This design was run with a modified .lib file in place of the original IHP SG13G2 PDK's. Gate delays, capacitances and power were changed (see the excerpt below), so these are not the results of the original IHP SG13G2. The PDK's .lef, .gds and wire RC files are unchanged.

<file path="src/rtl/egm_responder.sv">
`timescale 1ns/1ps
// EGM responder: synchronizes an asynchronous stimulus, waits a programmable delay, then drives
// a level- or pulse-mode response. An Avalon-MM slave exposes control, timing and event counters.
module egm_responder #(
  parameter int DELAY_W = 16
) (
  input  logic        clkin_50,
  input  logic        rst,
  input  logic        stimulus,
  output logic        response,
  input  logic [2:0]  avs_address,
  input  logic        avs_read,
  input  logic        avs_write,
  input  logic [31:0] avs_writedata,
  output logic [31:0] avs_readdata
);
  typedef enum logic [1:0] {IDLE, WAIT, RESP, HOLD} state_t;

  state_t             state_reg, state_next;
  logic [DELAY_W-1:0] cnt_reg, cnt_next, delay_reg, pulse_reg, pulse_last;
  logic               s1_reg, s2_reg, s2_d_reg;
  logic               response_reg, response_next;
  logic               en_reg, mode_reg, pend_reg;
  logic [31:0]        count_reg, missed_reg, readdata_reg, readdata_next;
  logic               rise, wr_ctrl, en_kill, clr, count_inc, missed_inc, start;
  logic               unused_wdata;

  assign rise         = s2_reg & ~s2_d_reg;
  assign wr_ctrl      = avs_write && (avs_address == 3'd0);
  assign en_kill      = wr_ctrl && !avs_writedata[0];
  assign clr          = wr_ctrl && avs_writedata[2];
  // A rise seen while disabled is remembered only as long as the stimulus stays high.
  assign start        = (state_reg == IDLE) && en_reg && (rise || pend_reg);
  assign missed_inc   = rise && (state_reg != IDLE) && !en_kill;
  assign pulse_last   = (pulse_reg == '0) ? '0 : pulse_reg - DELAY_W'(1);
  assign response     = response_reg;
  assign avs_readdata = readdata_reg;
  assign unused_wdata = ^avs_writedata;

  always_comb begin
    state_next    = state_reg;
    cnt_next      = cnt_reg;
    response_next = response_reg;
    count_inc     = 1'b0;
    case (state_reg)
      IDLE: begin
        response_next = 1'b0;
        if (start) begin
          cnt_next   = delay_reg;
          state_next = WAIT;
        end
      end
      WAIT: begin
        if (cnt_reg != '0) begin
          cnt_next = cnt_reg - DELAY_W'(1);
        end else begin
          response_next = 1'b1;
          count_inc     = 1'b1;
          cnt_next      = mode_reg ? pulse_last : '0;
          state_next    = RESP;
        end
      end
      RESP: begin
        if (!mode_reg) begin
          if (!s2_reg) begin
            response_next = 1'b0;
            state_next    = IDLE;
          end
        end else if (cnt_reg != '0) begin
          cnt_next = cnt_reg - DELAY_W'(1);
        end else begin
          response_next = 1'b0;
          state_next    = s2_reg ? HOLD : IDLE;
        end
      end
      HOLD: begin
        response_next = 1'b0;
        if (!s2_reg) state_next = IDLE;
      end
      default: state_next = IDLE;
    endcase
    // Disabling aborts whatever is in flight; the increment of that edge is dropped too.
    if (en_kill) begin
      state_next    = IDLE;
      response_next = 1'b0;
      cnt_next      = '0;
      count_inc     = 1'b0;
    end
  end

  always_comb begin
    readdata_next = '0;
    case (avs_address)
      3'd0:    readdata_next = {30'd0, mode_reg, en_reg};
      3'd1:    readdata_next = 32'(delay_reg);
      3'd2:    readdata_next = 32'(pulse_reg);
      3'd3:    readdata_next = count_reg;
      3'd4:    readdata_next = missed_reg;
      3'd5:    readdata_next = {30'd0, response_reg, state_reg != IDLE};
      default: readdata_next = '0;
    endcase
  end

  always_ff @(posedge clkin_50 or posedge rst) begin
    if (rst) begin
      s1_reg       <= 1'b0;
      s2_reg       <= 1'b0;
      s2_d_reg     <= 1'b0;
      state_reg    <= IDLE;
      cnt_reg      <= '0;
      response_reg <= 1'b0;
    end else begin
      s1_reg       <= stimulus;
      s2_reg       <= s1_reg;
      s2_d_reg     <= s2_reg;
      state_reg    <= state_next;
      cnt_reg      <= cnt_next;
      response_reg <= response_next;
    end
  end

  always_ff @(posedge clkin_50 or posedge rst) begin
    if (rst) begin
      en_reg       <= 1'b0;
      mode_reg     <= 1'b0;
      delay_reg    <= '0;
      pulse_reg    <= DELAY_W'(1);
      count_reg    <= '0;
      missed_reg   <= '0;
      pend_reg     <= 1'b0;
      readdata_reg <= '0;
    end else begin
      if (avs_write) begin
        case (avs_address)
          3'd0: begin
            en_reg   <= avs_writedata[0];
            mode_reg <= avs_writedata[1];
          end
          3'd1:    delay_reg <= avs_writedata[DELAY_W-1:0];
          3'd2:    pulse_reg <= avs_writedata[DELAY_W-1:0];
          default: ;
        endcase
      end
      if (clr) count_reg <= '0;
      else if (count_inc && count_reg != '1) count_reg <= count_reg + 32'd1;
      if (clr) missed_reg <= '0;
      else if (missed_inc && missed_reg != '1) missed_reg <= missed_reg + 32'd1;
      if (!s2_reg || state_next == WAIT) pend_reg <= 1'b0;
      else if (rise && state_reg == IDLE && !en_reg) pend_reg <= 1'b1;
      // Read data reflects register contents before any same-cycle write.
      readdata_reg <= avs_read ? readdata_next : '0;
    end
  end
endmodule
</file>
<file path="config.mk">
export PLATFORM = ihp-sg13g2
export DESIGN_NAME = egm_responder
export DESIGN_NICKNAME = d
export VERILOG_FILES = /design/src/rtl/egm_responder.sv
export SDC_FILE = /design/constraint.sdc
export NUM_CORES = 1
export LEC_CHECK = 0
export ABC_AREA = 1
export BUFFER_PORTS_ARGS = -buffer_cell sg13g2_buf_4
export CAP_MARGIN = 10
export CORE_AREA = 24 24 249 252
export CTS_CLUSTER_SIZE = 4
export DETAILED_ROUTE_END_ITERATION = 7
export DIE_AREA = 0 0 273 276
export LIB_FILES = /design/modified/sg13g2_stdcell_typ_1p20V_25C.lib
export PLACE_DENSITY = 0.54
export SETUP_SLACK_MARGIN = 0.2
export SYNTH_ARGS = -nofsm -noshare
export SYNTH_HDL_FRONTEND = slang
export SYNTH_SLANG_ARGS = --single-unit
export TNS_END_PERCENT = 20
</file>
<file path="constraint.sdc">
create_clock -name clkin_50 -period 4.4 [get_ports clkin_50]
set_clock_uncertainty 0.15 [all_clocks]
set_input_delay 0 -clock clkin_50 [delete_from_list [all_inputs] [get_ports clkin_50]]
set_output_delay 0 -clock clkin_50 [all_outputs]
set_load 0.005 [all_outputs]
</file>
<file path="ihp-sg13g2_excerpts/config.mk">
# From ihp-sg13g2/config.mk (excerpt)
# A value set with ?= is a default, which the design's own settings replace.
export DONT_USE_CELLS += \
sg13g2_lgcp_1 \
sg13g2_sighold \
sg13g2_slgcp_1 \
sg13g2_dfrbp_2
export CORE_MARGIN ?= 17.5
export PLACE_DENSITY ?= 0.65
export MIN_ROUTING_LAYER    ?= Metal2
export MAX_ROUTING_LAYER    ?= Metal5
</file>
<file path="ihp-sg13g2_excerpts/tech.lef">
# From ihp-sg13g2/lef/sg13g2_tech.lef (excerpt)
LAYER Metal2
  TYPE ROUTING ;
  DIRECTION VERTICAL ;
  PITCH 0.48 ;
  WIDTH 0.20 ;
END Metal2
LAYER Metal3
  TYPE ROUTING ;
  DIRECTION HORIZONTAL ;
  PITCH 0.42 ;
  WIDTH 0.20 ;
END Metal3
LAYER Metal4
  TYPE ROUTING ;
  DIRECTION VERTICAL ;
  PITCH 0.48 ;
  WIDTH 0.20 ;
END Metal4
LAYER Metal5
  TYPE ROUTING ;
  DIRECTION HORIZONTAL ;
  PITCH 0.42 ;
  WIDTH 0.20 ;
END Metal5
# From ihp-sg13g2/lef/sg13g2_stdcell.lef (excerpt)
SITE CoreSite
  CLASS CORE ;
  SIZE 0.48 BY 3.78 ;
END CoreSite
</file>
<file path="ihp-sg13g2_excerpts/setRC.tcl">
# From ihp-sg13g2/setRC.tcl (excerpt)
# Resistance in kohm and capacitance in pF, per um of wire. Final timing uses extracted values instead.
set_layer_rc -layer Metal2 -resistance 2.53519E-03 -capacitance 1.69121E-04
set_layer_rc -layer Metal3 -resistance 1.54329E-03 -capacitance 1.82832E-04
set_layer_rc -layer Metal4 -resistance 6.31424E-04 -capacitance 1.66454E-04
set_layer_rc -layer Metal5 -resistance 6.84051E-04 -capacitance 8.57431E-05
set_wire_rc -signal -resistance 2.07259E-03 -capacitance 1.73072E-04
set_wire_rc -clock -resistance 2.48603E-03 -capacitance 1.44812E-04
</file>
<file path="ihp-sg13g2_excerpts/modified/cells.lib">
/* modified .lib (not the original values) */
/* An excerpt, not the whole library; the values are the modified ones that the flow read. Cells:
   for some kinds of gate, the type with the most total area after synthesis of the first run. Some
   cells of the worst setup path after layout of the first run are included. Delay tables are given
   for some arcs of that path, cut to the rows and columns near its slews and loads. Further tables
   are examples, with their first few index points only. Everything else is left out. */
/* /design/modified/sg13g2_stdcell_typ_1p20V_25C.lib (modified) */
library (sg13g2_stdcell_typ_1p20V_25C) {
  delay_model : table_lookup;
  capacitive_load_unit (1,pf);
  leakage_power_unit : "1pW";
  time_unit : "1ns";
  voltage_unit : "1V";
  input_threshold_pct_fall : 50;
  input_threshold_pct_rise : 50;
  nom_voltage : 1.2;
  output_threshold_pct_fall : 50;
  output_threshold_pct_rise : 50;
  slew_lower_threshold_pct_fall : 20;
  slew_lower_threshold_pct_rise : 20;
  slew_upper_threshold_pct_fall : 80;
  slew_upper_threshold_pct_rise : 80;
  power_lut_template (POWER_7x7ds1) {
    variable_1 : input_transition_time;
    variable_2 : total_output_net_capacitance;
  }
  lu_table_template (TIMING_DELAY_7x7ds1) {
    variable_1 : input_net_transition;
    variable_2 : total_output_net_capacitance;
  }
  power_lut_template (passive_POWER_7x1ds1) {
    variable_1 : input_transition_time;
  }
  cell (sg13g2_a21oi_1) {
    area : 9.072;
    cell_leakage_power : 59.528;
    pin (Y) {
      direction : "output";
      function : "!((A1*A2)+B1)";
      max_capacitance : 0.3;
      timing () {
        related_pin : "A1";
        timing_sense : negative_unate;
        timing_type : combinational;
        cell_rise (TIMING_DELAY_7x7ds1) {
          index_1 ("0.0186, 0.0966");
          index_2 ("0.001, 0.0234, 0.039");
          values ( \
            "0.0445647, 0.169768, 0.255299", \
            "0.0690154, 0.200604, 0.286538" \
          );
        }
      }
    }
    pin (A1) {
      direction : "input";
      capacitance : 0.00367698;
    }
    pin (A2) {
      direction : "input";
      capacitance : 0.00372038;
    }
    pin (B1) {
      direction : "input";
      capacitance : 0.00351151;
    }
  }
  cell (sg13g2_buf_1) {
    area : 7.2576;
    pin (X) {
      direction : "output";
      function : "A";
      max_capacitance : 0.3;
      timing () {
        related_pin : "A";
        timing_sense : positive_unate;
        timing_type : combinational;
        cell_rise (TIMING_DELAY_7x7ds1) {
          index_1 ("0.0186, 0.0966, 0.174");
          index_2 ("0.039, 0.0648");
          values ( \
            "0.130291, 0.189272", \
            "0.158157, 0.217046", \
            "0.175761, 0.234749" \
          );
        }
      }
    }
    pin (A) {
      direction : "input";
      capacitance : 0.00212759;
    }
  }
  cell (sg13g2_buf_8) {
    area : 23.5872;
    cell_leakage_power : 491.81;
    pin (X) {
      direction : "output";
      function : "A";
      max_capacitance : 2.4;
    }
    pin (A) {
      direction : "input";
      capacitance : 0.00805183;
    }
  }
  cell (sg13g2_dfrbpq_1) {
    area : 48.9888;
    cell_leakage_power : 245.048;
    pin (Q) {
      direction : "output";
      function : "IQ";
      max_capacitance : 0.3;
      timing () {
        related_pin : "CLK";
        timing_sense : non_unate;
        timing_type : rising_edge;
        cell_rise (TIMING_DELAY_7x7ds1) {
          index_1 ("0.0186, 0.0966, 0.174");
          index_2 ("0.0234, 0.039, 0.0648");
          values ( \
            "0.225987, 0.270169, 0.343477", \
            "0.264896, 0.309197, 0.382139", \
            "0.290955, 0.335244, 0.408175" \
          );
        }
      }
    }
    pin (CLK) {
      direction : "input";
      capacitance : 0.00265889;
      internal_power () {
        rise_power (passive_POWER_7x1ds1) {
          index_1 ("0.0186, 0.0966, 0.174");
          values ( \
            "0.0115991, 0.0111935, 0.0112212" \
          );
        }
      }
    }
    pin (D) {
      direction : "input";
      capacitance : 0.00136284;
    }
    pin (RESET_B) {
      direction : "input";
      capacitance : 0.00488319;
    }
    ff (IQ,IQN) {
      clear : "RESET_B'";
      clocked_on : "CLK";
      next_state : "D";
    }
  }
  cell (sg13g2_inv_1) {
    area : 5.4432;
    cell_leakage_power : 54.1828;
    pin (Y) {
      direction : "output";
      function : "!(A)";
      max_capacitance : 0.3;
      timing () {
        related_pin : "A";
        timing_sense : negative_unate;
        timing_type : combinational;
        cell_rise (TIMING_DELAY_7x7ds1) {
          index_1 ("0.0186, 0.0966, 0.174, 0.3294");
          index_2 ("0.001, 0.0234");
          values ( \
            "0.0230325, 0.0950845", \
            "0.0446134, 0.142664", \
            "0.0553944, 0.180354", \
            "0.068824, 0.238657" \
          );
        }
      }
      internal_power () {
        related_pin : "A";
        rise_power (POWER_7x7ds1) {
          index_1 ("0.0186, 0.0966, 0.174");
          index_2 ("0.001, 0.0234, 0.039");
          values ( \
            "0.00170057, 0.00218683, 0.00218015", \
            "0.00170007, 0.00191615, 0.00200201", \
            "0.00190557, 0.00185377, 0.00190564" \
          );
        }
      }
    }
    pin (A) {
      direction : "input";
      capacitance : 0.00263805;
    }
  }
  cell (sg13g2_inv_2) {
    area : 7.2576;
    pin (Y) {
      direction : "output";
      function : "!(A)";
      max_capacitance : 0.6;
      timing () {
        related_pin : "A";
        timing_sense : negative_unate;
        timing_type : combinational;
        cell_rise (TIMING_DELAY_7x7ds1) {
          index_1 ("0.0186, 0.0966, 0.174, 0.3294");
          index_2 ("0.001, 0.0468");
          values ( \
            "0.0200276, 0.0944184", \
            "0.0377031, 0.141922", \
            "0.0462857, 0.179318", \
            "0.0565312, 0.237537" \
          );
        }
      }
    }
    pin (A) {
      direction : "input";
      capacitance : 0.00522089;
    }
  }
  cell (sg13g2_nand2_1) {
    area : 7.2576;
    cell_leakage_power : 56.8719;
    pin (Y) {
      direction : "output";
      function : "!(A*B)";
      max_capacitance : 0.3;
      timing () {
        related_pin : "A";
        timing_sense : negative_unate;
        timing_type : combinational;
        cell_rise (TIMING_DELAY_7x7ds1) {
          index_1 ("0.0186, 0.0966");
          index_2 ("0.001, 0.0234, 0.039");
          values ( \
            "0.0181744, 0.0694882, 0.104077", \
            "0.0349645, 0.10361, 0.139433" \
          );
        }
      }
      internal_power () {
        related_pin : "B";
        rise_power (POWER_7x7ds1) {
          index_1 ("0.0186, 0.0966, 0.174");
          index_2 ("0.001, 0.0234, 0.039");
          values ( \
            "0.00145779, 0.00156805, 0.00154961", \
            "0.00134379, 0.00146632, 0.0014702", \
            "0.00143073, 0.00142023, 0.00144797" \
          );
        }
      }
    }
    pin (A) {
      direction : "input";
      capacitance : 0.00389601;
    }
    pin (B) {
      direction : "input";
      capacitance : 0.00402046;
    }
  }
  cell (sg13g2_nor2_1) {
    area : 7.2576;
    cell_leakage_power : 82.0943;
    pin (Y) {
      direction : "output";
      function : "!(A+B)";
      max_capacitance : 0.3;
      timing () {
        related_pin : "A";
        timing_sense : negative_unate;
        timing_type : combinational;
        cell_rise (TIMING_DELAY_7x7ds1) {
          index_1 ("0.0186, 0.0966");
          index_2 ("0.001, 0.0234");
          values ( \
            "0.0608245, 0.25073", \
            "0.0951354, 0.295858" \
          );
        }
      }
    }
    pin (A) {
      direction : "input";
      capacitance : 0.00395288;
    }
    pin (B) {
      direction : "input";
      capacitance : 0.00379478;
    }
  }
  cell (sg13g2_o21ai_1) {
    area : 9.072;
    cell_leakage_power : 69.652;
    pin (Y) {
      direction : "output";
      function : "!((A1+A2)*B1)";
      max_capacitance : 0.3;
      timing () {
        related_pin : "A1";
        timing_sense : negative_unate;
        timing_type : combinational;
        cell_rise (TIMING_DELAY_7x7ds1) {
          index_1 ("0.0186, 0.0966");
          index_2 ("0.001, 0.0234, 0.039");
          values ( \
            "0.0594889, 0.199028, 0.294576", \
            "0.08486, 0.227868, 0.323668" \
          );
        }
      }
    }
    pin (A1) {
      direction : "input";
      capacitance : 0.00438302;
    }
    pin (A2) {
      direction : "input";
      capacitance : 0.00434278;
    }
    pin (B1) {
      direction : "input";
      capacitance : 0.00417252;
    }
  }
  cell (sg13g2_or2_1) {
    area : 9.072;
    cell_leakage_power : 83.8734;
    pin (X) {
      direction : "output";
      function : "(A+B)";
      max_capacitance : 0.3;
      timing () {
        related_pin : "A";
        timing_sense : positive_unate;
        timing_type : combinational;
        cell_rise (TIMING_DELAY_7x7ds1) {
          index_1 ("0.0186, 0.0966, 0.174");
          index_2 ("0.001, 0.0234, 0.039");
          values ( \
            "0.072713, 0.15782, 0.213848", \
            "0.120654, 0.206436, 0.262533", \
            "0.151571, 0.238475, 0.294519" \
          );
        }
      }
    }
    pin (A) {
      direction : "input";
      capacitance : 0.00239469;
    }
    pin (B) {
      direction : "input";
      capacitance : 0.00222821;
    }
  }
  cell (sg13g2_xor2_1) {
    area : 14.5152;
    cell_leakage_power : 105.346;
    pin (X) {
      direction : "output";
      function : "(A^B)";
      max_capacitance : 0.3;
      timing () {
        related_pin : "A";
        timing_sense : non_unate;
        timing_type : combinational;
        cell_rise (TIMING_DELAY_7x7ds1) {
          index_1 ("0.0186, 0.0966");
          index_2 ("0.001, 0.0234");
          values ( \
            "0.0816294, 0.265027", \
            "0.121402, 0.311036" \
          );
        }
      }
    }
    pin (A) {
      direction : "input";
      capacitance : 0.00517074;
    }
    pin (B) {
      direction : "input";
      capacitance : 0.00462205;
    }
  }
}
</file>
The following results are with the modified .lib, not the original.
### Word level (Yosys, flattened, before mapping)

Index checks and enable logic that the tools add are counted.

| cells by class | value |
|---|---|
| $add $sub $neg | 4 |
| multipliers | 0 |
| divide/modulo/power cells | 0 |
| $lt $le $gt $ge | 0 |
| eq/ne operators | 17 |
| shift-type cells | 0 |
| muxes and demuxes | 33 |
| bitwise logic cells | 2 |
| reduce and logical (&&, ||, !) cells | 32 |

Operator list:

| cell | count |
|---|---|
| one-hot mux 32 bit (6 select lines) | 1 |
| two-way mux 32 bit | 5 |
| two-way mux 16 bit | 7 |
| adder 32 x 1 -> 32 bit, second input constant | 2 |
| inequality test 32 bit, second input constant | 2 |
| one-hot mux 16 bit (3 select lines) | 1 |
| subtractor 16 x 1 -> 16 bit, second input constant | 2 |
| zero test 16 bit | 1 |
| nonzero test 16 bit | 1 |
| two-way mux 2 bit | 7 |
| inequality test 3 bit, second input constant | 4 |
| logical AND 1 bit | 11 |
| two-way mux 1 bit | 10 |
| inequality test 4 bit, second input constant | 2 |
| one-hot mux 2 bit (4 select lines) | 1 |
| nonzero test 2 bit | 4 |
| equality test 3 x 2 -> 1 bit, second input constant | 2 |
| equality test 3 bit, second input constant | 2 |
| AND reduction 2 bit | 3 |
| equality test 2 x 1 -> 1 bit, second input constant | 2 |
| equality test 2 bit, second input constant | 2 |
| zero test 1 bit | 4 |
| AND reduction 4 bit | 1 |
| nonzero test 4 bit | 1 |
| other kinds (9) | 10 |

| word-level totals | value |
|---|---|
| bits in registers | 153 |
| bits in latches | 0 |
| RAM bits | 0 |
| memory bits (read-only) | 0 |
| input bits | 40 |
| output and inout bits | 33 |
| logic and storage cells | 102 |
| memories kept | 0 |

### Depth between registers and ports, before layout

Gate-level depths: netlist of the first run.

| depth | value |
|---|---|
| word-level depth | 10 |
| gate-level depth with buffers | 39 |
| gate-level depth less buffers | 39 |

### Worst setup path after synthesis of the first run

No wires, ideal clock.

| timing path | value |
|---|---|
| path type | reg-to-reg |
| start point | register count_reg[1] |
| end point | register count_reg[1] |
| arrival time | 2.216 ns |
| required time | 4.131 ns |
| slack | 1.914 ns |
| stages on the path, launching flop included | 26 |
| period minus slack after synthesis | 2.486 ns |
| cells stage by stage | dfrbpq_1 -> buf_16 -> nand4_1 -> inv_2 -> nand4_1 -> inv_2 -> nand4_1 -> inv_2 -> nand4_1 -> inv_2 -> nand4_1 -> inv_2 -> nand4_1 -> inv_2 -> nand4_1 -> inv_2 -> nand4_1 -> inv_2 -> nand4_1 -> inv_2 -> nand4_1 -> nand2_2 -> buf_8 -> buf_16 -> nand3_1 -> nand2_1 |

| between the ends | value |
|---|---|
| word-level cells in the longest chain between the ends | 3 |

Ends and longest elaborated chain:

| element | line | RTL |
|---|---|---|
| from (decl) | 24 | `logic [31:0] count_reg, missed_reg, readdata_reg, readdata_next;` |
| from (signal assigned) | 145 | `else if (count_inc && count_reg != '1) count_reg <= count_reg + 32'd1;` |
| adder 32 x 1 -> 32 bit / inequality test 32 bit (equally long branches) | 145 |  |
| two-way mux 32 bit / logical AND 1 bit (equally long branches) | 145 |  |
| two-way mux 32 bit / nonzero test 2 bit (equally long branches) | -- |  |

Several ways; a longest one is shown, not always the timed one. The select of a mux whose other input is x is not followed.
A chain may end at the register's enable or synchronous reset.

### Worst setup path after layout of the first run

| timing path | value |
|---|---|
| start point | register missed_reg[0] |
| end point | register missed_reg[28] |

| between the ends | value |
|---|---|
| word-level cells in the longest chain between the ends | 3 |

Ends and longest elaborated chain:

| element | line | RTL |
|---|---|---|
| from (decl) | 24 |  |
| from (signal assigned) | 147 | `else if (missed_inc && missed_reg != '1) missed_reg <= missed_reg + 32'd1;` |
| adder 32 x 1 -> 32 bit / inequality test 32 bit (equally long branches) | 147 |  |
| two-way mux 32 bit / logical AND 1 bit (equally long branches) | 147 |  |
| two-way mux 32 bit / nonzero test 2 bit (equally long branches) | -- |  |

Several ways; a longest one is shown, not always the timed one. The select of a mux whose other input is x is not followed.

### Use of the excerpt's cells after synthesis of the first run

Instances and area:

| cell type | count | area (um2) |
|---|---|---|
| dfrbpq_1 | 153 | 7495.3 |
| nand2_1 | 322 | 2336.9 |
| inv_1 | 218 | 1186.6 |
| o21ai_1 | 94 | 852.8 |
| buf_8 | 35 | 825.6 |
| a21oi_1 | 58 | 526.2 |
| inv_2 | 44 | 319.3 |
| xor2_1 | 17 | 246.8 |
| buf_1 | 29 | 210.5 |
| nor2_1 | 5 | 36.3 |
| or2_1 | 1 | 9.1 |
| other types (14) | 291 | 3400.0 |
| all cells | 1267 | 17445.3 |

### Cell delays on the worst setup path of the routed design of the first run

Loads are pin plus wire capacitance. Wire resistance can move a delay away from a plain table lookup.

| launch | value |
|---|---|
| path type | reg-to-reg |
| clock arrival at the launching flip-flop | 0.2862 ns |

Arcs:

| cell type | arc | transitions | wire delay to the input (ns) | input transition (ns) | fanout | output load (pF) | arc delay (ns) |
|---|---|---|---|---|---|---|---|
| dfrbpq_1 | CLK -> Q | rise -> rise | 0.0000 | 0.0225 | 7 | 0.0362 | 0.2637 |
| nand4_1 | A -> Y | rise -> fall | 0.0007 | 0.1549 | 1 | 0.0057 | 0.1106 |
| inv_2 | A -> Y | fall -> rise | 0.0000 | 0.0918 | 2 | 0.0122 | 0.0616 |
| nand4_1 | A -> Y | rise -> fall | 0.0002 | 0.0487 | 3 | 0.0157 | 0.1493 |
| inv_1 | A -> Y | fall -> rise | 0.0001 | 0.1624 | 1 | 0.0047 | 0.0738 |
| nand4_1 | A -> Y | rise -> fall | 0.0000 | 0.0578 | 1 | 0.0035 | 0.0725 |
| inv_1 | A -> Y | fall -> rise | 0.0000 | 0.0646 | 2 | 0.0117 | 0.0773 |
| nand4_1 | A -> Y | rise -> fall | 0.0002 | 0.0688 | 3 | 0.0144 | 0.1467 |
| inv_1 | A -> Y | fall -> rise | 0.0001 | 0.1505 | 1 | 0.0048 | 0.0717 |
| nand4_1 | A -> Y | rise -> fall | 0.0000 | 0.0559 | 3 | 0.0196 | 0.1771 |
| inv_2 | A -> Y | fall -> rise | 0.0002 | 0.1950 | 1 | 0.0052 | 0.0605 |
| nand4_1 | A -> Y | rise -> fall | 0.0000 | 0.0509 | 3 | 0.0168 | 0.1568 |
| inv_2 | A -> Y | fall -> rise | 0.0001 | 0.1760 | 1 | 0.0072 | 0.0644 |
| nand4_1 | A -> Y | rise -> fall | 0.0001 | 0.0523 | 3 | 0.0153 | 0.1474 |
| inv_1 | A -> Y | fall -> rise | 0.0001 | 0.1628 | 1 | 0.0047 | 0.0738 |
| nand4_1 | A -> Y | rise -> fall | 0.0000 | 0.0578 | 2 | 0.0100 | 0.1146 |
| inv_1 | A -> Y | fall -> rise | 0.0001 | 0.1216 | 1 | 0.0045 | 0.0646 |
| nand4_1 | A -> Y | rise -> fall | 0.0000 | 0.0498 | 3 | 0.0143 | 0.1403 |
| inv_1 | A -> Y | fall -> rise | 0.0001 | 0.1542 | 1 | 0.0042 | 0.0697 |
| nand4_1 | A -> Y | rise -> fall | 0.0000 | 0.0546 | 7 | 0.0446 | 0.3338 |
| nand2_2 | A -> Y | fall -> rise | 0.0007 | 0.4018 | 7 | 0.0439 | 0.1770 |
| buf_1 | A -> X | rise -> rise | 0.0006 | 0.1561 | 8 | 0.0429 | 0.1801 |
| buf_1 | A -> X | rise -> rise | 0.0010 | 0.1477 | 8 | 0.0481 | 0.1897 |
| nand3_1 | A -> Y | rise -> fall | 0.0008 | 0.1647 | 1 | 0.0054 | 0.0928 |
| nand2_1 | A -> Y | fall -> rise | 0.0000 | 0.0716 | 1 | 0.0019 | 0.0322 |

| end of the path | value |
|---|---|
| arrival time | 3.3939 ns |
| required time | 4.4161 ns |
| slack | 1.0222 ns |

The following results are with the modified .lib, not the original.
==> results of run 1 <==
==> power groups by stage <==
stage | logic [uW] | registers [uW] | clock network, uW
floorplan | 503 | 2300 | 0
global placement | 590 | 2330 | 0
detailed placement | 599 | 2330 | 0
CTS | 619 | 2320 | 1520
global route | 689 | 2340 | 1580
finish | 617 | 2320 | 1500
==> Yosys cell counts, drive strengths merged <==
cell    instances
nand2         341
inv           269
dfrbpq        153
buf            97
o21ai          94
nand4          92
nand3          85
a21oi          60
xor2           17
nand2b         16
a21o           14
xnor2          12
nor2            7
a22oi           5
a221oi          4
or2             1
==> cell type report <==
cell class | count | area [um2]
Clock inverter | 7 | 38.1
Clock buffer | 49 | 1500
Sequential cell | 153 | 7500
Timing Repair Buffer | 174 | 1930
Multi-Input combinational cell | 748 | 6650
Inverter | 269 | 1580
Fill cell | 3238 | 30900
==> worst register-to-register path, stage delays in order, from the launching register on <==
cell      delay (ns)
dfrbpq_1        0.26
nand4_1         0.11
inv_2           0.06
nand4_1         0.15
inv_1           0.07
nand4_1         0.07
inv_1           0.08
nand4_1         0.15
inv_1           0.07
nand4_1         0.18
inv_2           0.06
nand4_1         0.16
inv_2           0.06
nand4_1         0.15
inv_1           0.07
nand4_1         0.11
inv_1           0.06
nand4_1         0.14
inv_1           0.07
nand4_1         0.33
nand2_2         0.18
buf_1           0.18
buf_1           0.19
nand3_1         0.09
nand2_1         0.03
==> per-layer routing <==
metal   up-vias  track usage [%]
Metal1     4358                -
Metal2     3600             14.9
Metal3      154             9.65
Metal4        2                0
Metal5        -                0
==> logic make-up (layout without fill, tap and decap cells) <==
kind of cell	Yosys count	count (layout)	share of synthesized area [%]
buffers and inverters	366	499	18.9
AO/OA/AOI/OAI	177	177	9.73
XOR/XNOR	29	29	2.41
AND/OR/NAND/NOR	542	542	26.0
flip-flops	153	153	43.0
==> through the flow <==
stage / cell area [um2] / worst slack (ns)
final: 19200 / 1.02
after global placement: 17200 / 1.05
after CTS: 19200 / 0.989
after global routing: 19200 / 0.638
after floorplan: 17400 / 1.23
after detailed placement: 17200 / 1.00
==> worst min path at each step <==
stage / end / slack (ns)
finish: pulse_reg[0] / 0.02
detailed placement: s1_reg / -0.06
CTS: pulse_reg[0] / 0.004
global route: pulse_reg[0] / 0.02
global placement: s1_reg / -0.06
floorplan: s1_reg / -0.12
==> metrics.log, run 1 <==
[metrics] Yosys top cell by area: dfrbpq_1
[metrics] combined global-route utilization of all metal layers: 6.01%
[metrics] die area: 75300 um2
[metrics] startpoint type of the worst setup path: flop
[metrics] Area Growth Syn to Fin: 10.1%
[metrics] Tap Count: 0
[metrics] critical path capture point: missed_reg[28]
[metrics] Detailed Routing Iterations Pass 1: 4
[metrics] commonest non-fill, non-tap cells in the layout: nand2_1 (322), inv_1 (225), dfrbpq_1 (153)
[metrics] number of failing setup endpoints in the final timing report: 0
[metrics] total number of placement rows: 59
[metrics] distinct cell type count after synthesis: 25
[metrics] iteration-0 DRC count of the detailed router: 336
[metrics] final estimated routing congestion in global placement: 0.470
[metrics] Post-Route Hold Slack: 0.0199 ns
[metrics] largest cells by area after synthesis: dfrbpq_1 (43%), nand2_1 (13%), inv_1 (6.8%)
[metrics] cell chain of the critical path: nand4_1 > inv_2 > nand4_1 > inv_1 > nand4_1 > inv_1 > nand4_1 > inv_1 > nand4_1 > inv_2 > nand4_1 > inv_2 > nand4_1 > inv_1 > nand4_1 > inv_1 > nand4_1 > inv_1 > nand4_1 > nand2_2 > buf_1 > buf_1 > nand3_1 > nand2_1
[metrics] Layout Utilization: 38.3%
[metrics] RSZ-0062 raised after global routing: false
[metrics] max-capacitance violation count: 0
[metrics] Post-Synthesis Net Count: 1307
[metrics] share of total power consumed by net switching: 22.1%
[metrics] clock tree from TritonCTS: built
[metrics] critical path's top delay family: simple AND/OR/NAND/NOR gates
[metrics] cell type of the slowest stage on the worst timing path: nand4_1
[metrics] floorplan die width: 273 um
[metrics] Setup Crit Path Kind: flop to flop
[metrics] mean post-synth cell area: 13.8 um2
[metrics] Reg2Reg Launch Point: missed_reg[0]
[metrics] number of levels the H-tree was split into: 5
[metrics] Max Root-Sink Buffers: 3
[metrics] Port-buffer cells: 56
[metrics] via count of the first global-routing pass: 8176
[metrics] Net Switching: 979 uW
[metrics] WL Metal2: 18300 um
[metrics] violated checks: max-fanout violations
[metrics] routed length on Metal4: 879 um
[metrics] CTS Buf Count: 49
[metrics] worst hold path class: input pin to flop
[metrics] internal power summed over all cells: 3450 uW
[metrics] final hold violation count: 0
[metrics] sequential cell area fraction in the yosys report: 43.0%
[metrics] aggregate routed wire length: 34100 um
[metrics] Total Power: 4430 uW
[metrics] Ys Warns: 1
[metrics] Sequential Power Share: 52.3%
[metrics] largest fanout of any net on the critical path: 8
[metrics] number of remaining DRC errors: 0
[metrics] worst skew pair latency: 0.29 ns
[metrics] Routed WL per cell: 24.4 um
[metrics] post-synthesis sequential element count: 153
[metrics] Worst-path clk slew: 0.02 ns
[metrics] portion of total power attributed to combinational logic: 13.9%
[metrics] antenna violations before repair: 0
[metrics] critical path arrival: 3.39 ns
[metrics] most common cell type on the critical path: nand4_1
[metrics] reg2reg setup slack: 1.02 ns
[metrics] residual overflow from global routing: 0
[metrics] most common cell after layout, fill and taps aside: nand2_1
[metrics] # resized after CTS: 0
[metrics] Tmin final: 3.38 ns
[metrics] number of buffers inserted by post-CTS setup repair: 0
[metrics] via count: 8114
[metrics] endpoint of the worst-slack reg-to-reg timing path: missed_reg[28]
[metrics] Mapped Cells: 1267
[metrics] Final period util: 76.8%
[metrics] fraction of final layout cells with drive strength greater than 1: 12.8%
[metrics] clock root buffer: buf_8
[metrics] leakage: 1.86 uW
[metrics] element type at the critical path end: flop
[metrics] Cells after DPL: 1315
[metrics] number of clock sinks: 153
[metrics] Ant. Diodes: 0
[metrics] worst rel slew slack: 84.0%
[metrics] hpwl dp: 26600 um
[metrics] CP Data Required Time: 4.42 ns
[metrics] number of max-fanout violations in the final report: 1
[metrics] Crit path largest cell delay: 0.33 ns
[metrics] nets@finish: 1435
[metrics] clock group share of total power: 33.8%
[metrics] PwrDens: 231 nW/um2
[metrics] worst setup path startpoint: missed_reg[0]
[metrics] initial standard-cell utilization of the core: 34.8%
[metrics] total negative slack: 0 ns
[metrics] status: complete, but fails checks
[metrics] portion of synthesized cell area occupied by the leading cell type: 43.0%
[metrics] DR vias/cell: 5.80
[metrics] number of buffers and inverters on the critical path: 11
[metrics] synthesized area: 17400 um2
[metrics] measured slew at the worst slew-check pin: 0.402 ns
[metrics] wire length of the first global-routing pass: 53600 um
[metrics] max-slew violation total from the final report: 0
[metrics] I/O pins: 73
[metrics] WL Metal3: 15000 um
[metrics] worst voltage drop across the vdd grid: 6270 uV
[metrics] length in cells of the worst reg-to-reg path: 24
[metrics] filler-free cell count of the finished design: 1400
[metrics] max frequency: 296 MHz
[metrics] Core ar.: 50100 um2
[metrics] number of gates on the worst path with buffers counted: 24
[metrics] highest metal layer used by the detailed router: Metal5
[metrics] die extent in y: 276 um
[metrics] hold path depth: 3
[metrics] start point of the worst min-delay path: avs_writedata[0]
[metrics] largest net degree at the start of global routing: 17
[metrics] number of buffers inserted for hold repair after clock tree synthesis: 29
[metrics] post-route antenna net violation count: 0
Note: power is estimated with default switching activity, not from simulation.
==> inputs of run 2 (changes only) <==
==> constraint.sdc (replaced) <==
create_clock -name clkin_50 -period 3.5 [get_ports clkin_50]
set_clock_uncertainty 0.15 [all_clocks]
set_input_delay 0 -clock clkin_50 [delete_from_list [all_inputs] [get_ports clkin_50]]
set_output_delay 0 -clock clkin_50 [all_outputs]
set_load 0.005 [all_outputs]
The following results are with the modified .lib, not the original.
==> run 2 against run 1 <==
Compared with the run above: the flow still finishes with violations (max-fanout violations); clock power rose by 25%; maximum frequency rose by 13%; setup slack got worse by 0.51 ns; worst hold slack got worse by 0.0074 ns; clock-buffer cell count did not move; largest power group unchanged; die area did not move; utilization rose by 0.13 points; routed wire length fell by 0.68%; cell count rose by 0.57%; register-to-register slack got worse by 0.51 ns.
==> metrics.log, run 2 (synthesis gave the netlist of run 1 again) <==
[metrics] Total Power: 5580 uW (+26%)
[metrics] routed length on Metal4: 777 um (-12%)
[metrics] Metal2 capacity usage during global routing: 14.6% (-0.25 points)
[metrics] via count: 8072 (-0.52%)
[metrics] initial standard-cell utilization of the core: 34.8% (unchanged)
[metrics] final estimated routing congestion in global placement: 0.464 (-1.2%)
[metrics] PwrDens: 289 nW/um2 (+25%)
[metrics] combined global-route utilization of all metal layers: 5.95% (-0.060 points)
[metrics] setup ws final: 0.508 ns (-0.515 ns)
[metrics] number of clock sinks: 153 (unchanged)
[metrics] measured slew at the worst slew-check pin: 0.264 ns (-0.138 ns)
[metrics] Global Route Metal4 Usage: 0% (unchanged)
[metrics] I/O pins: 73 (unchanged)
[metrics] Place WS: 0.391 ns (-0.613 ns)
[metrics] Core ar.: 50100 um2 (unchanged)
[metrics] DR vias/cell: 5.73 (-1.1%)
[metrics] fraction of final layout cells with drive strength greater than 1: 13.1% (+0.28 points)
[metrics] Metal3 track utilization from global routing: 9.64% (about the same)
[metrics] max-capacitance violation count: 0 (unchanged)
[metrics] max frequency: 334 MHz (+13%)
[metrics] Tap Count: 0 (unchanged)
[metrics] clock root buffer: buf_8
[metrics] Area Growth Syn to Fin: 10.4%
[metrics] share of total power consumed by net switching: 22.1% (about the same)
[metrics] Routed WL per cell: 24.1 um (-1.2%)
[metrics] largest fanout of any net on the critical path: 8 (unchanged)
[metrics] Port-buffer cells: 56 (unchanged)
[metrics] largest net degree at the start of global routing: 17 (unchanged)
[metrics] Post-Route Hold Slack: 0.0125 ns (-0.00743 ns)
[metrics] number of failing setup endpoints in the final timing report: 0 (unchanged)
[metrics] Max Root-Sink Buffers: 3 (unchanged)
[metrics] violated checks: max-fanout violations
[metrics] Ant. Diodes: 0 (unchanged)
[metrics] filler-free cell count of the finished design: 1408 (+0.57%)
[metrics] max-slew violation total from the final report: 0 (unchanged)
[metrics] most common cell after layout, fill and taps aside: nand2_1
[metrics] leakage: 1.86 uW (about the same)
[metrics] worst hold path class: input pin to flop
[metrics] CP Data Required Time: 3.52 ns (-0.90 ns)
[metrics] worst rel slew slack: 89.5% (+5.5 points)
[metrics] nets@finish: 1443 (+0.56%)
[metrics] aggregate routed wire length: 33900 um (-0.68%)
[metrics] Final period util: 85.5% (+8.7 points)
[metrics] antenna violations before repair: 0 (unchanged)
[metrics] Cells after DPL: 1319 (+0.30%)
[metrics] residual overflow from global routing: 0 (unchanged)
[metrics] status: complete, but fails checks
[metrics] die area: 75300 um2 (unchanged)
[metrics] portion of total power attributed to combinational logic: 14.0% (about the same)
[metrics] CTS Buf Count: 49 (unchanged)
[metrics] commonest non-fill, non-tap cells in the layout: nand2_1 (322), inv_1 (225), dfrbpq_1 (153)
[metrics] critical path arrival: 3.01 ns (-0.38 ns)
[metrics] clock tree from TritonCTS: built
[metrics] WL Metal2: 18300 um (about the same)
[metrics] Net Switching: 1230 uW (+26%)
[metrics] hpwl dp: 26500 um (-0.58%)
[metrics] startpoint type of the worst setup path: flop
[metrics] worst skew pair latency: 0.29 ns (about the same)
[metrics] Setup Crit Path Kind: flop to flop
[metrics] die extent in y: 276 um (unchanged)
[metrics] number of remaining DRC errors: 0 (unchanged)
[metrics] iteration-0 DRC count of the detailed router: 407 (+21%)
[metrics] post-route antenna net violation count: 0 (unchanged)
[metrics] GRT busiest layer: Metal2
[metrics] Worst-path clk slew: 0.02 ns (about the same)
[metrics] number of max-fanout violations in the final report: 1 (unchanged)
[metrics] internal power summed over all cells: 4340 uW (+26%)
[metrics] wire length of the first global-routing pass: 52700 um (-1.6%)
[metrics] element type at the critical path end: flop
[metrics] number of levels the H-tree was split into: 5 (unchanged)
[metrics] Tmin final: 2.99 ns (-0.385 ns)
[metrics] WL Metal3: 14800 um (-0.80%)
[metrics] clock group share of total power: 33.7% (about the same)
[metrics] Detailed Routing Iterations Pass 1: 4 (unchanged)
[metrics] total number of placement rows: 59 (unchanged)
[metrics] Sequential Power Share: 52.3% (about the same)
[metrics] total negative slack: 0 ns (unchanged)
[metrics] floorplan die width: 273 um (unchanged)
[metrics] via count of the first global-routing pass: 7991 (-2.3%)
[metrics] final hold violation count: 0 (unchanged)
[metrics] worst voltage drop across the vdd grid: 13400 uV (+110%)
[metrics] RSZ-0062 raised after global routing: false
[run 2: changes by cell type in the layout (fill, tap and decap cells not counted), sizes merged]
| cell | delta |
|---|---|
| buf | +8 |
[run 2: worst paths after layout]
kind                                   from  slack [ns]               to  cells after the start
max                            count_reg[1]        0.51    count_reg[13]                     25
min                        avs_writedata[0]        0.01     pulse_reg[0]                      3
max reg2reg                    count_reg[1]        0.51    count_reg[13]                     25
min reg2reg                          s1_reg        0.04           s2_reg                      0
max in group asynchronous               rst        2.12  avs_readdata[0]                      7
min in group asynchronous               rst        0.28   missed_reg[18]                      3
[run 2: cell type report]
| type | count | area (um2) |
|---|---|---|
| Clock buffer | 49 | 1500 |
| Clock inverter | 7 | 38.1 |
| Fill cell | 3228 | 30800 |
| Inverter | 269 | 1580 |
| Multi-Input combinational cell | 748 | 6650 |
| Sequential cell | 153 | 7500 |
| Timing Repair Buffer | 182 | 2000 |
[run 2: timing repair]
action	CTS	global route
hold endpoints to repair	62	0
endpoints found under the setup margin	0	25
setup buffers	0	4
resized for setup	0	2
hold buffers	29	0
[run 2: per-layer routing]
metal,part of all wire [%],vias up
Metal5,0,-
Metal4,2.3,0
Metal3,44,132
Metal2,54,3565
Metal1,-,4375
[run 2: worst max-delay path, stage by stage (launching register included)]
cell	delay, ns
dfrbpq_1	0.26
nand4_1	0.16
inv_2	0.05
nand4_1	0.12
inv_2	0.05
nand4_1	0.12
inv_2	0.05
nand4_1	0.13
inv_2	0.07
nand4_1	0.17
inv_2	0.06
nand4_1	0.17
inv_2	0.06
nand4_1	0.15
inv_2	0.06
nand4_1	0.17
inv_2	0.06
nand4_1	0.16
inv_2	0.07
nand4_1	0.12
buf_1	0.15
buf_1	0.17
nand2b_1	0.06
nand2_1	0.04
nand2_1	0.03
inv_1	0.03
[run 2: per-stage QoR]
stage | util [%] | cell area [um2]
after floorplan | - | 17400
after CTS | 38.4 | 19200
final | 38.5 | 19300
after detailed placement | 34.4 | 17200
after global placement | 34.4 | 17200
after global routing | 38.5 | 19300
[run 2: power groups by stage]
stage / Clock, uW / Combinational (uW) / Sequential [uW]
after floorplan: 0 / 632 / 2890
after global placement: 0 / 747 / 2930
after detailed placement: 0 / 756 / 2930
after CTS: 1900 / 780 / 2920
after global routing: 1980 / 868 / 2940
final: 1880 / 779 / 2920
==> inputs of run 3 (changes only) <==
--- a/config.mk
+++ b/config.mk
@@ -6,7 +6,7 @@
 export NUM_CORES = 1
 export LEC_CHECK = 0
 export ABC_AREA = 1
-export BUFFER_PORTS_ARGS = -buffer_cell sg13g2_buf_4
+export BUFFER_PORTS_ARGS = -buffer_cell sg13g2_buf_1
 export CAP_MARGIN = 10
 export CORE_AREA = 24 24 249 252
 export CTS_CLUSTER_SIZE = 4
The following results are with the modified .lib, not the original.
==> run 3 against run 2 <==
Compared with the run above: flip-flop and latch count unchanged; clock-buffer cell count unchanged; utilization down 0.79 points; maximum frequency shrank 0.42%; clock power barely moved; largest cell class unchanged; register-to-register slack hardly changed; sequential power is essentially flat; the run still ends with max-fanout violations unresolved; die area unchanged; worst hold slack improved by 0.018 ns; final area down 2.1%; via count increased by 2.3%.
==> metrics.log, run 3 (synthesis gave the netlist of run 1 again) <==
[metrics] status: complete, but fails checks
[metrics] violated checks: max-fanout violations
[metrics] I/O pins: 73 (unchanged)
[metrics] Core ar.: 50100 um2 (unchanged)
[metrics] number of failing setup endpoints in the final timing report: 0 (unchanged)
[metrics] largest net degree at the start of global routing: 17 (unchanged)
[metrics] Layout Utilization: 37.7% (-0.79 points)
[metrics] commonest non-fill, non-tap cells in the layout: nand2_1 (322), inv_1 (225), dfrbpq_1 (153)
[metrics] measured slew at the worst slew-check pin: 0.293 ns (+0.0287 ns)
[metrics] number of clock sinks: 153 (unchanged)
[metrics] most common cell after layout, fill and taps aside: nand2_1
[metrics] total negative slack: 0 ns (unchanged)
[metrics] PwrDens: 295 nW/um2 (+2.0%)
[metrics] share of total power consumed by net switching: 22.2% (+0.11 points)
[metrics] via count: 8255 (+2.3%)
[metrics] number of max-fanout violations in the final report: 1 (unchanged)
[metrics] Place WS: 0.439 ns (+0.0481 ns)
[metrics] element type at the critical path end: flop
[metrics] max-capacitance violation count: 0 (unchanged)
[metrics] worst voltage drop across the vdd grid: 6480 uV (-52%)
[metrics] nets@finish: 1443 (unchanged)
[metrics] die area: 75300 um2 (unchanged)
[metrics] via count of the first global-routing pass: 8287 (+3.7%)
[metrics] hpwl dp: 26600 um (+0.38%)
[metrics] post-route antenna net violation count: 0 (unchanged)
[metrics] Worst-path clk slew: 0.02 ns (about the same)
[metrics] fillers: 3252 (+0.74%)
[metrics] worst skew pair latency: 0.29 ns (about the same)
[metrics] Sequential Power Share: 52.3% (about the same)
[metrics] routed length on Metal4: 1150 um (+47%)
[metrics] DR vias/cell: 5.86 (+2.3%)
[metrics] Tap Count: 0 (unchanged)
[metrics] die extent in y: 276 um (unchanged)
[metrics] max-slew violation total from the final report: 0 (unchanged)
[metrics] clock tree from TritonCTS: built
[metrics] largest fanout of any net on the critical path: 8 (unchanged)
[metrics] number of levels the H-tree was split into: 5 (unchanged)
[metrics] final hold violation count: 0 (unchanged)
[metrics] fraction of final layout cells with drive strength greater than 1: 8.88% (-4.2 points)
[metrics] Max Root-Sink Buffers: 3 (unchanged)
[metrics] combined global-route utilization of all metal layers: 6.02% (+0.066 points)
[metrics] CTS Buf Count: 49 (unchanged)
[metrics] startpoint type of the worst setup path: flop
[metrics] Net Switching: 1240 uW (+0.38%)
[metrics] iteration-0 DRC count of the detailed router: 420 (+3.2%)
[metrics] critical path arrival: 3.02 ns (about the same)
[metrics] length in cells of the worst reg-to-reg path: 25 (unchanged)
[metrics] worst rel slew slack: 88.3% (-1.1 points)
[metrics] Port-buffer cells: 56 (unchanged)
[metrics] WL Metal2: 17900 um (-1.9%)
[metrics] portion of total power attributed to combinational logic: 13.9% (about the same)
[metrics] antenna violations before repair: 1 (+1)
[metrics] CP Data Required Time: 3.52 ns (about the same)
[metrics] wire length of the first global-routing pass: 53600 um (+1.7%)
[metrics] Setup Crit Path Kind: flop to flop
[metrics] max frequency: 333 MHz (-0.42%)
[metrics] worst hold path class: input pin to flop
[metrics] residual overflow from global routing: 0 (unchanged)
[metrics] Detailed Routing Iterations Pass 1: 4 (unchanged)
[metrics] clock root buffer: buf_8
[metrics] initial standard-cell utilization of the core: 34.8% (unchanged)
[metrics] clock group share of total power: 33.8% (about the same)
[metrics] number of remaining DRC errors: 0 (unchanged)
[metrics] Ant. Diodes: 0 (unchanged)
[metrics] RSZ-0062 raised after global routing: false
[metrics] Tmin final: 3.00 ns (+0.0125 ns)
[metrics] aggregate routed wire length: 34200 um (+1.0%)
[metrics] Total Power: 5570 uW (-0.14%)
[metrics] Area Growth Syn to Fin: 8.16%
[metrics] hold path depth: 3 (unchanged)
[metrics] floorplan die width: 273 um (unchanged)
[metrics] internal power summed over all cells: 4330 uW (-0.29%)
[metrics] Post-Route Hold Slack: 0.0308 ns (+0.0183 ns)
[metrics] leakage: 1.88 uW (+0.82%)
[metrics] final estimated routing congestion in global placement: 0.472 (+1.8%)
[metrics] WL Metal3: 15200 um (+2.2%)
[metrics] Routed WL per cell: 24.3 um (+1.0%)
[metrics] Final period util: 85.9% (+0.36 points)
[metrics] total number of placement rows: 59 (unchanged)
[metrics] setup ws final: 0.495 ns (-0.0125 ns)
[run 3: final cells by class]
cell class	instances	area, um2	area share (%)
clock buffer	49	1500	7.97
clock inverter	7	38.1	0.202
inverter	269	1580	8.38
multi-input combinational	748	6650	35.2
sequential	153	7500	39.7
timing repair buffer	182	1600	8.49
[run 3: final timing paths]
kind                                  start              end  slack [ns]
max                            count_reg[0]    count_reg[14]        0.50
min                        avs_writedata[0]     pulse_reg[0]        0.03
max reg2reg                    count_reg[0]    count_reg[14]        0.50
min reg2reg                          s1_reg           s2_reg        0.04
max in group asynchronous               rst  avs_readdata[3]        2.13
min in group asynchronous               rst   missed_reg[12]        0.20
[run 3: critical path: stages, from the launching register on]
cell and delay, ns:
dfrbpq_1 0.27, nand4_1 0.15, inv_2 0.05, nand4_1 0.12, inv_2 0.05, nand4_1 0.12
inv_2 0.05, nand4_1 0.12, inv_2 0.07, nand4_1 0.15, inv_2 0.06, nand4_1 0.19
inv_2 0.06, nand4_1 0.11, inv_2 0.05, nand4_1 0.16, inv_2 0.06, nand4_1 0.16
inv_2 0.07, nand4_1 0.16, buf_1 0.16, buf_1 0.17, nand2_1 0.06, nand2_1 0.05
nand2_1 0.03, inv_1 0.03
[run 3: metal layers]
layer   vias to the layer above  part of all wire, %  global-route usage, %
Metal2                     3724                   52                   14.8
Metal3                      165                   44                   9.72
Metal5                        -                    0                      0
Metal1                     4366                    -                      -
Metal4                        0                  3.3                 0.0565
[run 3: repair_timing]
action / in CTS / in global routing
setup endpoints to repair: 0 / 11
gates resized for setup: 0 / 1
endpoints found under the hold margin: 54 / 0
setup buffers: 0 / 2
hold buffers: 30 / 0
[run 3: through the flow]
stage / instance area, um2 / instances
3_3_place_gp: 16800 / 1320
6_report: 18900 / 1408
5_1_grt: 18900 / 1408
4_1_cts: 18900 / 1406
3_5_place_dp: 16800 / 1320
2_1_floorplan: 17400 / 1267
[run 3: power by group through the flow]
stage	logic, uW	clock network (uW)	registers [uW]
floorplan	632	0	2890
global placement	735	0	2930
detailed placement	746	0	2930
CTS	775	1910	2910
global route	870	1990	2930
finish	772	1880	2910
